$ cat src/rtl/io_uart_fifo.sv
// Console UART with programmable baud divisor, parity/stop modes, RX/TX FIFOs and sticky errors.
// State | meaning: IDLE line idle / START start bit / DATA data bits / PARITY parity bit / STOP stop bit(s)
module io_uart_fifo #(
  parameter int DATA_BITS  = 8,
  parameter int RX_DEPTH   = 16,
  parameter int TX_DEPTH   = 16,
  parameter int OVERSAMPLE = 16,
  parameter int DIV_WIDTH  = 16
) (
  input  logic                      clk_i,
  input  logic                      reset_i,
  input  logic [DIV_WIDTH-1:0]      baud_div_i,
  input  logic                      parity_en_i,
  input  logic                      parity_odd_i,
  input  logic                      stop2_i,
  input  logic [DATA_BITS-1:0]      tx_data_i,
  input  logic                      tx_wr_i,
  input  logic                      rx_rd_i,
  input  logic                      err_clr_i,
  input  logic                      rxd_i,
  output logic                      txd_o,
  output logic [DATA_BITS-1:0]      rx_data_o,
  output logic                      da_n_o,
  output logic                      tbmt_n_o,
  output logic                      txemt_n_o,
  output logic                      parity_err_o,
  output logic                      framing_err_o,
  output logic                      overrun_o,
  output logic [$clog2(RX_DEPTH):0] rx_level_o,
  output logic [$clog2(TX_DEPTH):0] tx_level_o
);
  localparam int RXA = $clog2(RX_DEPTH);
  localparam int TXA = $clog2(TX_DEPTH);
  localparam int OSW = $clog2(OVERSAMPLE);
  localparam int BCW = $clog2(DATA_BITS);
  localparam logic [OSW-1:0] OS_MAX  = OSW'(OVERSAMPLE - 1);
  localparam logic [OSW-1:0] OS_HALF = OSW'(OVERSAMPLE / 2 - 1);
  localparam logic [BCW-1:0] BIT_MAX = BCW'(DATA_BITS - 1);
  localparam logic [RXA:0]   RX_FULL = (RXA+1)'(RX_DEPTH);
  localparam logic [TXA:0]   TX_FULL = (TXA+1)'(TX_DEPTH);

  typedef enum logic [2:0] {S_IDLE, S_START, S_DATA, S_PARITY, S_STOP} state_e;

  logic [DIV_WIDTH-1:0] tick_cnt_q;
  logic                 tick;
  assign tick = (tick_cnt_q == '0);

  always_ff @(posedge clk_i) begin
    if (reset_i)   tick_cnt_q <= '0;
    else if (tick) tick_cnt_q <= baud_div_i;
    else           tick_cnt_q <= tick_cnt_q - 1'b1;
  end

  // TX FIFO
  logic [DATA_BITS-1:0] tx_mem [TX_DEPTH];
  logic [TXA-1:0]       tx_wp_q, tx_rp_q;
  logic [TXA:0]         tx_cnt_q, tx_cnt_d;
  logic                 tx_push, tx_pop;
  logic [DATA_BITS-1:0] tx_head;

  assign tx_push  = tx_wr_i && (tx_cnt_q != TX_FULL);
  assign tx_cnt_d = tx_cnt_q + (TXA+1)'(tx_push) - (TXA+1)'(tx_pop);
  assign tx_head  = tx_mem[tx_rp_q];

  always_ff @(posedge clk_i) begin
    if (tx_push) tx_mem[tx_wp_q] <= tx_data_i;
  end

  always_ff @(posedge clk_i) begin
    if (reset_i) begin
      tx_wp_q <= '0; tx_rp_q <= '0; tx_cnt_q <= '0;
    end else begin
      if (tx_push) tx_wp_q <= tx_wp_q + 1'b1;
      if (tx_pop)  tx_rp_q <= tx_rp_q + 1'b1;
      tx_cnt_q <= tx_cnt_d;
    end
  end

  // TX FSM
  state_e               tx_state_q, tx_state_d;
  logic [OSW-1:0]       tx_os_q, tx_os_d;
  logic [BCW-1:0]       tx_bit_q, tx_bit_d, stop_cnt;
  logic [DATA_BITS-1:0] tx_sh_q, tx_sh_d;
  logic                 tx_par_q, tx_par_d;

  assign stop_cnt = stop2_i ? BCW'(1) : '0;

  always_ff @(posedge clk_i) begin
    if (reset_i) begin
      tx_state_q <= S_IDLE; tx_os_q <= '0; tx_bit_q <= '0; tx_sh_q <= '0; tx_par_q <= 1'b0;
    end else begin
      tx_state_q <= tx_state_d; tx_os_q <= tx_os_d; tx_bit_q <= tx_bit_d;
      tx_sh_q <= tx_sh_d; tx_par_q <= tx_par_d;
    end
  end

  always_comb begin
    tx_state_d = tx_state_q;
    tx_os_d    = tx_os_q;
    tx_bit_d   = tx_bit_q;
    tx_sh_d    = tx_sh_q;
    tx_par_d   = tx_par_q;
    if (tick) begin
      if (tx_state_q != S_IDLE && tx_os_q != '0) tx_os_d = tx_os_q - 1'b1;
      else begin
        unique case (tx_state_q)
          S_IDLE:   ;
          S_START:  begin tx_os_d = OS_MAX; tx_bit_d = BIT_MAX; tx_state_d = S_DATA; end
          S_DATA: begin
            tx_os_d = OS_MAX;
            tx_sh_d = tx_sh_q >> 1;
            if (tx_bit_q == '0) begin
              tx_state_d = parity_en_i ? S_PARITY : S_STOP;
              tx_bit_d   = stop_cnt;
            end else tx_bit_d = tx_bit_q - 1'b1;
          end
          S_PARITY: begin tx_os_d = OS_MAX; tx_bit_d = stop_cnt; tx_state_d = S_STOP; end
          S_STOP: begin
            tx_os_d = OS_MAX;
            if (tx_bit_q != '0) tx_bit_d = tx_bit_q - 1'b1;
            else                tx_state_d = S_IDLE;
          end
          default:  tx_state_d = S_IDLE;
        endcase
      end
      // A pop from IDLE or at the end of the last stop bit starts the next frame with no gap.
      if (tx_pop) begin
        tx_state_d = S_START;
        tx_os_d    = OS_MAX;
        tx_sh_d    = tx_head;
        tx_par_d   = ^tx_head ^ parity_odd_i;
      end
    end
  end

  always_comb begin
    tx_pop = tick && (tx_cnt_q != '0) &&
             ((tx_state_q == S_IDLE) ||
              (tx_state_q == S_STOP && tx_os_q == '0 && tx_bit_q == '0));
    unique case (tx_state_q)
      S_START:  txd_o = 1'b0;
      S_DATA:   txd_o = tx_sh_q[0];
      S_PARITY: txd_o = tx_par_q;
      default:  txd_o = 1'b1;
    endcase
  end

  // RX synchroniser and FSM
  logic                 rxd_m_q, rxd_s_q, rxd_p_q, rx_fall;
  state_e               rx_state_q, rx_state_d;
  logic [OSW-1:0]       rx_os_q, rx_os_d;
  logic [BCW-1:0]       rx_bit_q, rx_bit_d;
  logic [DATA_BITS-1:0] rx_sh_q, rx_sh_d;
  logic                 rx_push, perr_set, ferr_set, rx_smp;

  assign rx_fall = rxd_p_q && !rxd_s_q;
  assign rx_smp  = tick && (rx_os_q == '0);

  always_ff @(posedge clk_i) begin
    if (reset_i) begin
      rxd_m_q <= 1'b1; rxd_s_q <= 1'b1; rxd_p_q <= 1'b1;
      rx_state_q <= S_IDLE; rx_os_q <= '0; rx_bit_q <= '0; rx_sh_q <= '0;
    end else begin
      rxd_m_q <= rxd_i; rxd_s_q <= rxd_m_q; rxd_p_q <= rxd_s_q;
      rx_state_q <= rx_state_d; rx_os_q <= rx_os_d; rx_bit_q <= rx_bit_d; rx_sh_q <= rx_sh_d;
    end
  end

  always_comb begin
    rx_state_d = rx_state_q;
    rx_os_d    = rx_os_q;
    rx_bit_d   = rx_bit_q;
    rx_sh_d    = rx_sh_q;
    if (rx_state_q == S_IDLE) begin
      if (rx_fall) begin rx_state_d = S_START; rx_os_d = OS_HALF; end
    end else if (tick && rx_os_q != '0) rx_os_d = rx_os_q - 1'b1;
    else if (rx_smp) begin
      rx_os_d = OS_MAX;
      unique case (rx_state_q)
        S_START: begin
          rx_state_d = rxd_s_q ? S_IDLE : S_DATA;
          rx_bit_d   = BIT_MAX;
        end
        S_DATA: begin
          rx_sh_d = {rxd_s_q, rx_sh_q[DATA_BITS-1:1]};
          if (rx_bit_q == '0) rx_state_d = parity_en_i ? S_PARITY : S_STOP;
          else                rx_bit_d   = rx_bit_q - 1'b1;
        end
        S_PARITY: rx_state_d = S_STOP;
        default:  rx_state_d = S_IDLE;
      endcase
    end
  end

  always_comb begin
    rx_push  = rx_smp && (rx_state_q == S_STOP);
    perr_set = rx_smp && (rx_state_q == S_PARITY) && (rxd_s_q != (^rx_sh_q ^ parity_odd_i));
    ferr_set = rx_push && !rxd_s_q;
  end

  // RX FIFO; a push into a full FIFO succeeds only when a pop frees the head slot in the same cycle.
  logic [DATA_BITS-1:0] rx_mem [RX_DEPTH];
  logic [RXA-1:0]       rx_wp_q, rx_rp_q;
  logic [RXA:0]         rx_cnt_q, rx_cnt_d;
  logic                 rx_pop, rx_wr, ovr_set;

  assign rx_pop   = rx_rd_i && (rx_cnt_q != '0);
  assign rx_wr    = rx_push && ((rx_cnt_q != RX_FULL) || rx_pop);
  assign ovr_set  = rx_push && !rx_wr;
  assign rx_cnt_d = rx_cnt_q + (RXA+1)'(rx_wr) - (RXA+1)'(rx_pop);

  always_ff @(posedge clk_i) begin
    if (rx_wr) rx_mem[rx_wp_q] <= rx_sh_q;
  end

  logic da_n_q, tbmt_n_q, txemt_n_q, perr_q, ferr_q, ovr_q;

  always_ff @(posedge clk_i) begin
    if (reset_i) begin
      rx_wp_q <= '0; rx_rp_q <= '0; rx_cnt_q <= '0;
      da_n_q <= 1'b1; tbmt_n_q <= 1'b0; txemt_n_q <= 1'b0;
      perr_q <= 1'b0; ferr_q <= 1'b0; ovr_q <= 1'b0;
    end else begin
      if (rx_wr)  rx_wp_q <= rx_wp_q + 1'b1;
      if (rx_pop) rx_rp_q <= rx_rp_q + 1'b1;
      rx_cnt_q  <= rx_cnt_d;
      da_n_q    <= (rx_cnt_d == '0);
      tbmt_n_q  <= (tx_cnt_d == TX_FULL);
      txemt_n_q <= !((tx_cnt_d == '0) && (tx_state_d == S_IDLE));
      perr_q    <= perr_set || (perr_q && !err_clr_i);
      ferr_q    <= ferr_set || (ferr_q && !err_clr_i);
      ovr_q     <= ovr_set  || (ovr_q  && !err_clr_i);
    end
  end

  assign rx_data_o     = (rx_cnt_q == '0) ? '0 : rx_mem[rx_rp_q];
  assign da_n_o        = da_n_q;
  assign tbmt_n_o      = tbmt_n_q;
  assign txemt_n_o     = txemt_n_q;
  assign parity_err_o  = perr_q;
  assign framing_err_o = ferr_q;
  assign overrun_o     = ovr_q;
  assign rx_level_o    = rx_cnt_q;
  assign tx_level_o    = tx_cnt_q;
endmodule

$ cat config.mk
export PLATFORM = ihp-sg13g2
export DESIGN_NAME = io_uart_fifo
export DESIGN_NICKNAME = d
export VERILOG_FILES = /design/src/rtl/io_uart_fifo.sv
export SDC_FILE = /design/constraint.sdc
export NUM_CORES = 1
export LEC_CHECK = 0
export CORE_ASPECT_RATIO = 0.7
export CORE_MARGIN = 25
export CORE_UTILIZATION = 65
export CTS_CLUSTER_DIAMETER = 200
export DETAILED_ROUTE_END_ITERATION = 16
export DONT_BUFFER_PORTS = 1
export PLACE_DENSITY = 0.91
export REMOVE_ABC_BUFFERS = 1
export SKIP_CTS_REPAIR_TIMING = 1
export SYNTH_ARGS = -nofsm -noshare
export SYNTH_HDL_FRONTEND = slang
export SYNTH_SLANG_ARGS = --single-unit
$ cat constraint.sdc
create_clock -name clk_i -period 4.2 [get_ports clk_i]
set_clock_uncertainty 0.1 [all_clocks]
set_input_delay 0.63 -clock clk_i [delete_from_list [all_inputs] [get_ports clk_i]]
set_output_delay 0.63 -clock clk_i [all_outputs]
set_load 0.01 [all_outputs]
==> results of run 1 <==
area by class of cell:
type | instances | area, um2
sequential | 352 | 17240
inverter | 31 | 168.7
multi-input combinational | 814 | 12180
clock buffer | 57 | 2390
fill | 1624 | 11200
tie | 352 | 2555
timing repair buffer | 55 | 399.2
where the power goes:
group          internal [W]  switching [W]  total [W]
combinational      0.000452       0.000546   0.000999
sequential          0.00492       0.000157    0.00508
clock               0.00181       0.000950    0.00276
total               0.00718        0.00165    0.00884
state kept, by name, indices dropped and copies added (netlist names), 3 cells and up, named ones only:
name and flops:
tx_bit_q 3, rx_state_q 3, tx_state_q 3, rx_bit_q 3, tick_cnt_q 16, tx_rp_q 4
rx_sh_q 8, tx_mem 128, rx_os_q 4, tx_wp_q 4, tx_sh_q 8, rx_mem 128
rx_level_o 5, rx_wp_q 4, tx_level_o 5, tx_os_q 4, rx_rp_q 4
cell families (layout without fill, tap and decap cells):
family | count (synthesis) | count (layout) | share of synthesized area
AOI/OAI and AO/OA | 121 | 121 | 0.03847
xor gates and xnor gates | 43 | 43 | 0.02025
buffers and inverters | 167 | 143 | 0.04544
DFF | 352 | 352 | 0.5594
muxes | 337 | 337 | 0.2456
other | 1 | 352 | 0.0002354
and+or+nand+nor | 313 | 313 | 0.09064
final timing paths:
| path | cells after the start | slack (ns) | endpoint | start |
|---|---|---|---|---|
| hold reg to reg | 1 | 0.18 | rxd_s_q | rxd_m_q |
| hold / removal | 1 | 0.18 | rxd_s_q | rxd_m_q |
| setup reg to reg | 8 | 1.29 | rx_mem[7][4] | tick_cnt_q[0] |
| setup / recovery | 8 | 1.29 | rx_mem[7][4] | tick_cnt_q[0] |
metrics by stage:
| stage | hold slack (ns) | total power, W |
|---|---|---|
| 5_1_grt | 0.1905 | 0.009075 |
| 3_5_place_dp | 0.1711 | 0.006072 |
| 6_report | 0.1808 | 0.008835 |
| 3_3_place_gp | 0.1694 | 0.006018 |
| 4_1_cts | 0.1812 | 0.008825 |
| 2_1_floorplan | 0.1664 | 0.005820 |
per-layer routing:
| metal | share of wire | vias to the layer above | wire (um) |
|---|---|---|---|
| Metal2 | 0.51 | 5002 | 27510 |
| Metal1 | - | 5377 | - |
| Metal4 | 0.025 | 6 | 1330 |
| Metal5 | 0.0013 | - | 71 |
| Metal3 | 0.46 | 229 | 24780 |
critical path, cell delays in order, from the launching register on:
cell and delay, ns:
dfrbpq_1 0.22, or4_1 0.32, or3_1 0.23, nor4_2 0.36, nand2b_1 0.36, or2_1 0.21, nor3_1 0.59, buf_1 0.23
mux2_1 0.17
synth_stat cells (4+ instances only):
master / instances / area (um2)
a21oi_1: 58 / 526.2
buf_4: 19 / 275.8
dfrbpq_1: 352 / 17240
o21ai_1: 34 / 308.4
nor2_1: 84 / 609.6
nor2b_1: 19 / 172.4
a221oi_1: 8 / 116.1
buf_1: 82 / 595.1
nor3_2: 5 / 81.65
xor2_1: 20 / 290.3
or3_1: 6 / 76.20
xnor2_1: 23 / 333.8
a21o_1: 4 / 50.80
nand4_1: 9 / 97.98
nand2b_1: 12 / 108.9
and3_1: 5 / 63.50
mux4_1: 73 / 2781
nand2_1: 58 / 420.9
nor2_2: 4 / 43.55
buf_2: 27 / 244.9
nand3_1: 28 / 254.0
and2_1: 12 / 108.9
inv_1: 31 / 168.7
nor4_1: 9 / 97.98
or4_1: 7 / 101.6
or2_1: 11 / 99.79
a22oi_1: 17 / 184.4
dlygate4sd2_1: 8 / 116.1
nor3_1: 31 / 281.2
mux2_1: 264 / 4790
nand3b_1: 7 / 88.91
==> results.cfg, run 1 <==
[grt]
grt_max_degree = 87
grt_antenna_before_repair = 0
grt_use_metal3 = 0.1612
top_usage_layer = Metal2
metal2_usage = 0.2304
grtUsagemetal4 = 0.001528
grtUsageTotal = 0.09654
grt_overflow = 0
grt_pass1_wl_um = 83010
grt_pass1_vias = 11332

[sta]
slew_headroom = 0.6563
finalSetupViolCount = 0
min_period_ns = 2.913
drv_fanout = 0
fin_crit_sh = 0.6936
fin_tns_setup_ns = 0
worstMarginPinSlew_ns = 0.8617
finalWorstSetupSlack_ns = 1.287
hold_viol = 0
rsz0062_at_grt = false
max_freq_mhz = 343.3
slew_violations = 0

[setup_path]
crit_required_ns = 4.30
end_kind = flip-flop
crit_path_start_kind = flip-flop
crit_type = flip-flop to flip-flop
worstPathArrival_ns = 3.01
cp_max_fo = 8

[floorplanning]
design.die.area_um2 = 72050
die_h_um = 232.2
n_tap_cell = 0
initial_core_util = 0.6682
core-area_um2 = 46130
pin_count = 58
die_w_um = 310.3
rows = 47

[place]
hpwl_um = 37370
portBuffers = 0
postPlaceCellArea_um2 = 32540
dp_cells = 1604
place_ws_ns = 1.343
place.gp.congestion = 0.4902

[route]
num_vias = 10614
wl_per_cell_um = 32.32
wl_um = 53690
ant_nets = 0
firstDrtPassIters = 5
drcViolationCount = 0
via_per_inst = 6.390
drtIter0Drc = 696

[pwr]
ir_drop_uv = 3043
power_density_nw_per_um2 = 252.9
p_leak_nw = 958.7

[run]
drv_cap = 0

[cts]
cts_root_buffer = buf_8
cts_tree = built
clk_latency_ns = 0.32
cts_buffers = 53
htreeDepth = 3
cts.sinks = 352
clk_path_buf_depth = 3
clk_pin_slew_worst_paths_ns = 0.03

[yosys]
yosys_warnings = 1
ys_types = 35
syn_area_per_cell_um2 = 23.11
synth-seq-cells = 352
yosysSeqAreaShare = 0.5594
synth_ff_type = dfrbpq_1
syn_inst = 1334
netlist_area_um2 = 30830

[finish]
nets = 1692
final_cell_mix = 352 x dfrbpq_1, 352 x tiehi, 264 x mux2_1
n_antenna_cell = 0
synthToLayoutAreaGrowth_pct = 13.31
final_area_um2 = 34930
final_cells = 1661
utilization = 0.7572
layout-drive-gt1-share = 0.04154

[outcome]
status = completed

[worst_hold_path]
min_path_type = flip-flop to flip-flop
Note: power is estimated with default switching activity, not from simulation.
==> inputs of run 2 (changes only) <==
--- a/config.mk
+++ b/config.mk
@@ -7,11 +7,11 @@
 export LEC_CHECK = 0
 export CORE_ASPECT_RATIO = 0.7
 export CORE_MARGIN = 25
-export CORE_UTILIZATION = 65
+export CORE_UTILIZATION = 62
 export CTS_CLUSTER_DIAMETER = 200
 export DETAILED_ROUTE_END_ITERATION = 16
 export DONT_BUFFER_PORTS = 1
-export PLACE_DENSITY = 0.91
+export PLACE_DENSITY = 0.88
 export REMOVE_ABC_BUFFERS = 1
 export SKIP_CTS_REPAIR_TIMING = 1
 export SYNTH_ARGS = -nofsm -noshare
==> constraint.sdc (replaced) <==
create_clock -name clk_i -period 3 [get_ports clk_i]
set_clock_uncertainty 0.1 [all_clocks]
set_input_delay 0.45 -clock clk_i [delete_from_list [all_inputs] [get_ports clk_i]]
set_output_delay 0.45 -clock clk_i [all_outputs]
set_load 0.01 [all_outputs]
==> results.cfg, run 2 (synthesis results as in run 1) <==
[setup_path]
crit_type = flip-flop to flip-flop
startpoint = tick_cnt_q[0]
end_kind = flip-flop
worstReg2RegEnd = rx_mem[11][4]
endpoint = rx_mem[11][4]
r2r-start = tick_cnt_q[0]
cp_max_fo = 8
r2r_slack_ns = 0.43
crit_path_start_kind = flip-flop
worstPathArrival_ns = 2.67
cpPeakStageDelay_ns = 0.36
path_cells = or4_1 -> or3_1 -> nor4_2 -> nand2b_1 -> nor2_2 -> nand2_2 -> nor3_2 -> mux2_1
worst-r2r-cell-count = 8
slowest_stage = nor3_2
crit_required_ns = 3.10

[sta]
slew_violations = 0
finalSetupViolCount = 0
fin_tns_setup_ns = 0
slew_headroom = 0.5879
hold_viol = 0
fin_crit_sh = 0.8563
max_freq_mhz = 389.3
worstMarginPinSlew_ns = 1.033
finalWorstSetupSlack_ns = 0.4311
rsz0062_at_grt = false
min_period_ns = 2.569
drv_fanout = 0

[route]
wl_per_cell_um = 31.22
route.metal3.wl_um = 24830
wl_um = 52290
routedLengthmetal2_um = 26350
drcViolationCount = 0
firstDrtPassIters = 4
num_vias = 10497
ant_nets = 0
drtIter0Drc = 617
via_per_inst = 6.267
dr_wl_metal4_um = 1076

[worst_hold_path]
min_delay_path_depth = 1
min_path_type = input port to flip-flop

[finish]
n_antenna_cell = 0
final_cell_mix = 352 x dfrbpq_1, 352 x tiehi, 264 x mux2_1
synthToLayoutAreaGrowth_pct = 13.73
nets = 1706
final_cells = 1675
layout-drive-gt1-share = 0.04478
utilization = 0.7266
top_regs = rx_mem x128, tx_mem x128, tick_cnt_q x16

[cts]
clk_latency_ns = 0.32
htreeDepth = 3
cts_tree = built
cts_root_buffer = buf_8
clk_path_buf_depth = 3
cts.sinks = 352
cts_buffers = 53
clk_pin_slew_worst_paths_ns = 0.03

[grt]
grt_overflow = 0
grt_max_degree = 87
grt_pass1_wl_um = 80770
grt_antenna_before_repair = 0
grt_pass1_vias = 11069
grtUsageTotal = 0.09186

[place]
hpwl_um = 37590
dp_cells = 1618
place.gp.congestion = 0.4772
place_ws_ns = 0.4589
portBuffers = 0

[floorplanning]
rows = 48
core-area_um2 = 48250
pin_count = 58
die_w_um = 316.5
initial_core_util = 0.6390
n_tap_cell = 0
design.die.area_um2 = 74880
die_h_um = 236.6

[pwr]
p_sw_w = 0.002300
power_density_nw_per_um2 = 352.5
p_clk_frac = 0.312
p_total_w = 0.01236
ir_drop_uv = 5808
p_seq_frac = 0.575
p_leak_nw = 1076
switching_share = 0.1861
power.share.combinational = 0.113
internal-power_w = 0.01006

[outcome]
status = completed

[run]
drv_cap = 0
==> run 2: cell count changes in the layout (fill, tap and decap cells not counted) <==
cell	previous run	this run
buf_2	0	5
buf_1	55	63
buf_8	9	10
==> run 2: per-stage QoR <==
step / hold slack [ns] / cell area, um2
after global routing: 0.06705 / 35060
after detailed placement: 0.1930 / 32670
after floorplan: 0.1664 / 32140
after CTS: 0.08876 / 35060
after global placement: 0.1888 / 32670
final: 0.08761 / 35060
==> run 2: how the worst min path moves through the flow <==
stage	startpoint	to	slack (ns)
final	reset_i	tick_cnt_q[15]	0.09
after global routing	reset_i	tick_cnt_q[15]	0.07
after CTS	reset_i	tick_cnt_q[15]	0.09
after global placement	tx_sh_q[3]	tx_sh_q[3]	0.19
after floorplan	rxd_m_q	rxd_s_q	0.17
after detailed placement	tx_sh_q[3]	tx_sh_q[3]	0.19
==> run 2: routing by layer <==
metal,global-route usage,share of wire
Metal5,0,0.00055
Metal4,0.0008635,0.021
Metal3,0.1580,0.47
Metal2,0.2141,0.50
==> run 2: power groups by stage <==
stage / Combinational [W] / Clock [W] / Sequential, W
global placement: 0.00130 / 0 / 0.00713
global route: 0.00153 / 0.00404 / 0.00714
floorplan: 0.00102 / 0 / 0.00712
finish: 0.00139 / 0.00386 / 0.00710
CTS: 0.00138 / 0.00388 / 0.00710
detailed placement: 0.00135 / 0 / 0.00715
==> run 2: critical path: cells and delay by family, from the launching register on <==
| family | cells | cell delay (ns) |
|---|---|---|
| AND/OR/NAND/NOR | 7 | 1.88 |
| multiplexers | 1 | 0.25 |
| flip-flops | 1 | 0.21 |
==> run 2: cell type report <==
class / instances / area (um2)
Clock buffer: 57 / 2390
Fill cell: 1819 / 13190
Inverter: 31 / 168.7
Multi-Input combinational cell: 814 / 12180
Sequential cell: 352 / 17240
Tie cell: 352 / 2555
Timing Repair Buffer: 69 / 526.2
==> inputs of run 3 (changes only) <==
--- a/config.mk
+++ b/config.mk
@@ -5,9 +5,11 @@
 export SDC_FILE = /design/constraint.sdc
 export NUM_CORES = 1
 export LEC_CHECK = 0
+export CELL_PAD_IN_SITES_DETAIL_PLACEMENT = 2
+export CELL_PAD_IN_SITES_GLOBAL_PLACEMENT = 2
 export CORE_ASPECT_RATIO = 0.7
 export CORE_MARGIN = 25
-export CORE_UTILIZATION = 62
+export CORE_UTILIZATION = 47
 export CTS_CLUSTER_DIAMETER = 200
 export DETAILED_ROUTE_END_ITERATION = 16
 export DONT_BUFFER_PORTS = 1
==> results.cfg, run 3 (synthesis results as in run 1) <==
[route]
route.metal3.wl_um = 27770
via_per_inst = 6.231
wl_um = 60040
drtIter0Drc = 451
dr_wl_metal4_um = 294
firstDrtPassIters = 4
ant_nets = 0
num_vias = 10475
drcViolationCount = 0
wl_per_cell_um = 35.72
routedLengthmetal2_um = 31970

[cts]
cts_root_buffer = buf_16
cts_tree = built
clk_latency_ns = 0.28
clk_path_buf_depth = 3
clk_pin_slew_worst_paths_ns = 0.03
cts_buffers = 53
htreeDepth = 3
cts.sinks = 352

[floorplanning]
rows = 56
die_h_um = 264.3
die_w_um = 356.1
pin_count = 58
design.die.area_um2 = 94110
initial_core_util = 0.4771
n_tap_cell = 0
core-area_um2 = 64620

[setup_path]
worst-r2r-cell-count = 7
worstReg2RegEnd = rx_mem[14][7]
path_cells = nor4_1 -> nand3b_1 -> nor4_2 -> nand2b_1 -> nor3_2 -> nor2b_1 -> mux2_1
crit_type = flip-flop to flip-flop
r2r-start = tick_cnt_q[12]
crit_path_start_kind = flip-flop
r2r_slack_ns = 0.27
crit_required_ns = 3.05
cpPeakStageDelay_ns = 0.56
end_kind = flip-flop
cp_max_fo = 8
worstPathArrival_ns = 2.78
startpoint = tick_cnt_q[12]
endpoint = rx_mem[14][7]
slowest_stage = nor2b_1

[grt]
grt_antenna_before_repair = 0
grt_max_degree = 87
grt_overflow = 0
grt_pass1_wl_um = 92150
grt_pass1_vias = 11994
grtUsageTotal = 0.08366

[pwr]
p_sw_w = 0.002384
power_density_nw_per_um2 = 359.2
power.share.combinational = 0.110
internal-power_w = 0.01029
p_clk_frac = 0.329
ir_drop_uv = 5438
p_total_w = 0.01268
p_leak_nw = 2027
switching_share = 0.1881
p_seq_frac = 0.561

[place]
portBuffers = 0
postPlaceCellArea_um2 = 32700
place.gp.congestion = 0.4880
hpwl_um = 42790

[finish]
final_area_um2 = 35290
multi_input_area_um2 = 12180
final_cell_mix = 352 x dfrbpq_1, 352 x tiehi, 264 x mux2_1
nets = 1712
fillers = 3538
top_regs = rx_mem x128, tx_mem x128, tick_cnt_q x16
n_antenna_cell = 0
layout-drive-gt1-share = 0.04521
synthToLayoutAreaGrowth_pct = 14.46
seqCellArea_um2 = 17240

[sta]
finalSetupViolCount = 0
drv_fanout = 0
max_freq_mhz = 366.8
slew_headroom = 0.5246
worstMarginPinSlew_ns = 1.192
slew_violations = 0
min_period_ns = 2.726
rsz0062_at_grt = false
fin_crit_sh = 0.9087
fin_tns_setup_ns = 0
hold_viol = 0

[run]
drv_cap = 0

[worst_hold_path]
min_path_type = input port to flip-flop

[outcome]
status = completed
==> run 3: cell types whose count changed in the layout (fill, tap and decap cells not counted) <==
| cell | change |
|---|---|
| buf_8 | -10 |
| buf_16 | +9 |
| buf_1 | +5 |
| buf_2 | +2 |
==> run 3: power groups by stage <==
stage / registers [W] / clock network, W / logic (W)
CTS: 0.00711 / 0.00421 / 0.00140
global placement: 0.00714 / 0 / 0.00133
global route: 0.00714 / 0.00438 / 0.00156
finish: 0.00711 / 0.00417 / 0.00140
detailed placement: 0.00716 / 0 / 0.00138
floorplan: 0.00712 / 0 / 0.00102
==> run 3: routing by layer <==
metal   global-route usage  part of all wire  up-vias
Metal5                   0                 0        -
Metal4                   0            0.0049        0
Metal3              0.1429              0.46       45
Metal2              0.1970              0.53     4995
Metal1                   -                 -     5435
==> run 3: cell type report <==
cell class	instances	area share
flip-flops and latches	352	0.4887
multi-input cells	814	0.3451
clock buffers	57	0.07327
tie cells	352	0.07240
repair buffers	75	0.01579
inverters	31	0.004782
==> run 3: worst max-delay path, delay by kind of cell, from the launching register on <==
kind             cells  cell delay (ns)
DFF                  1             0.22
muxes                1             0.28
and+or+nand+nor      6             2.01
==> run 3: metrics by stage <==
stage          std cells  worst slack, ns  hold WS [ns]    util
2_1_floorplan       1549           0.4859        0.1664       -
3_3_place_gp        1624           0.4593        0.1733  0.5060
3_5_place_dp        1624           0.3052        0.1756  0.5060
4_1_cts             1681           0.2508        0.1500  0.5460
5_1_grt             1681          0.08035        0.1255  0.5460
6_report            1681           0.2740        0.1438  0.5460
==> run 3: worst min path at each step <==
stage | startpoint | endpoint | slack (ns) | depth (start not counted)
6_report | reset_i | tx_bit_q[2] | 0.14 | 1
4_1_cts | reset_i | tx_bit_q[2] | 0.15 | 1
2_1_floorplan | rxd_m_q | rxd_s_q | 0.17 | 1
5_1_grt | reset_i | tx_bit_q[2] | 0.13 | 1
3_3_place_gp | rxd_m_q | rxd_s_q | 0.17 | 1
3_5_place_dp | rxd_m_q | rxd_s_q | 0.18 | 1
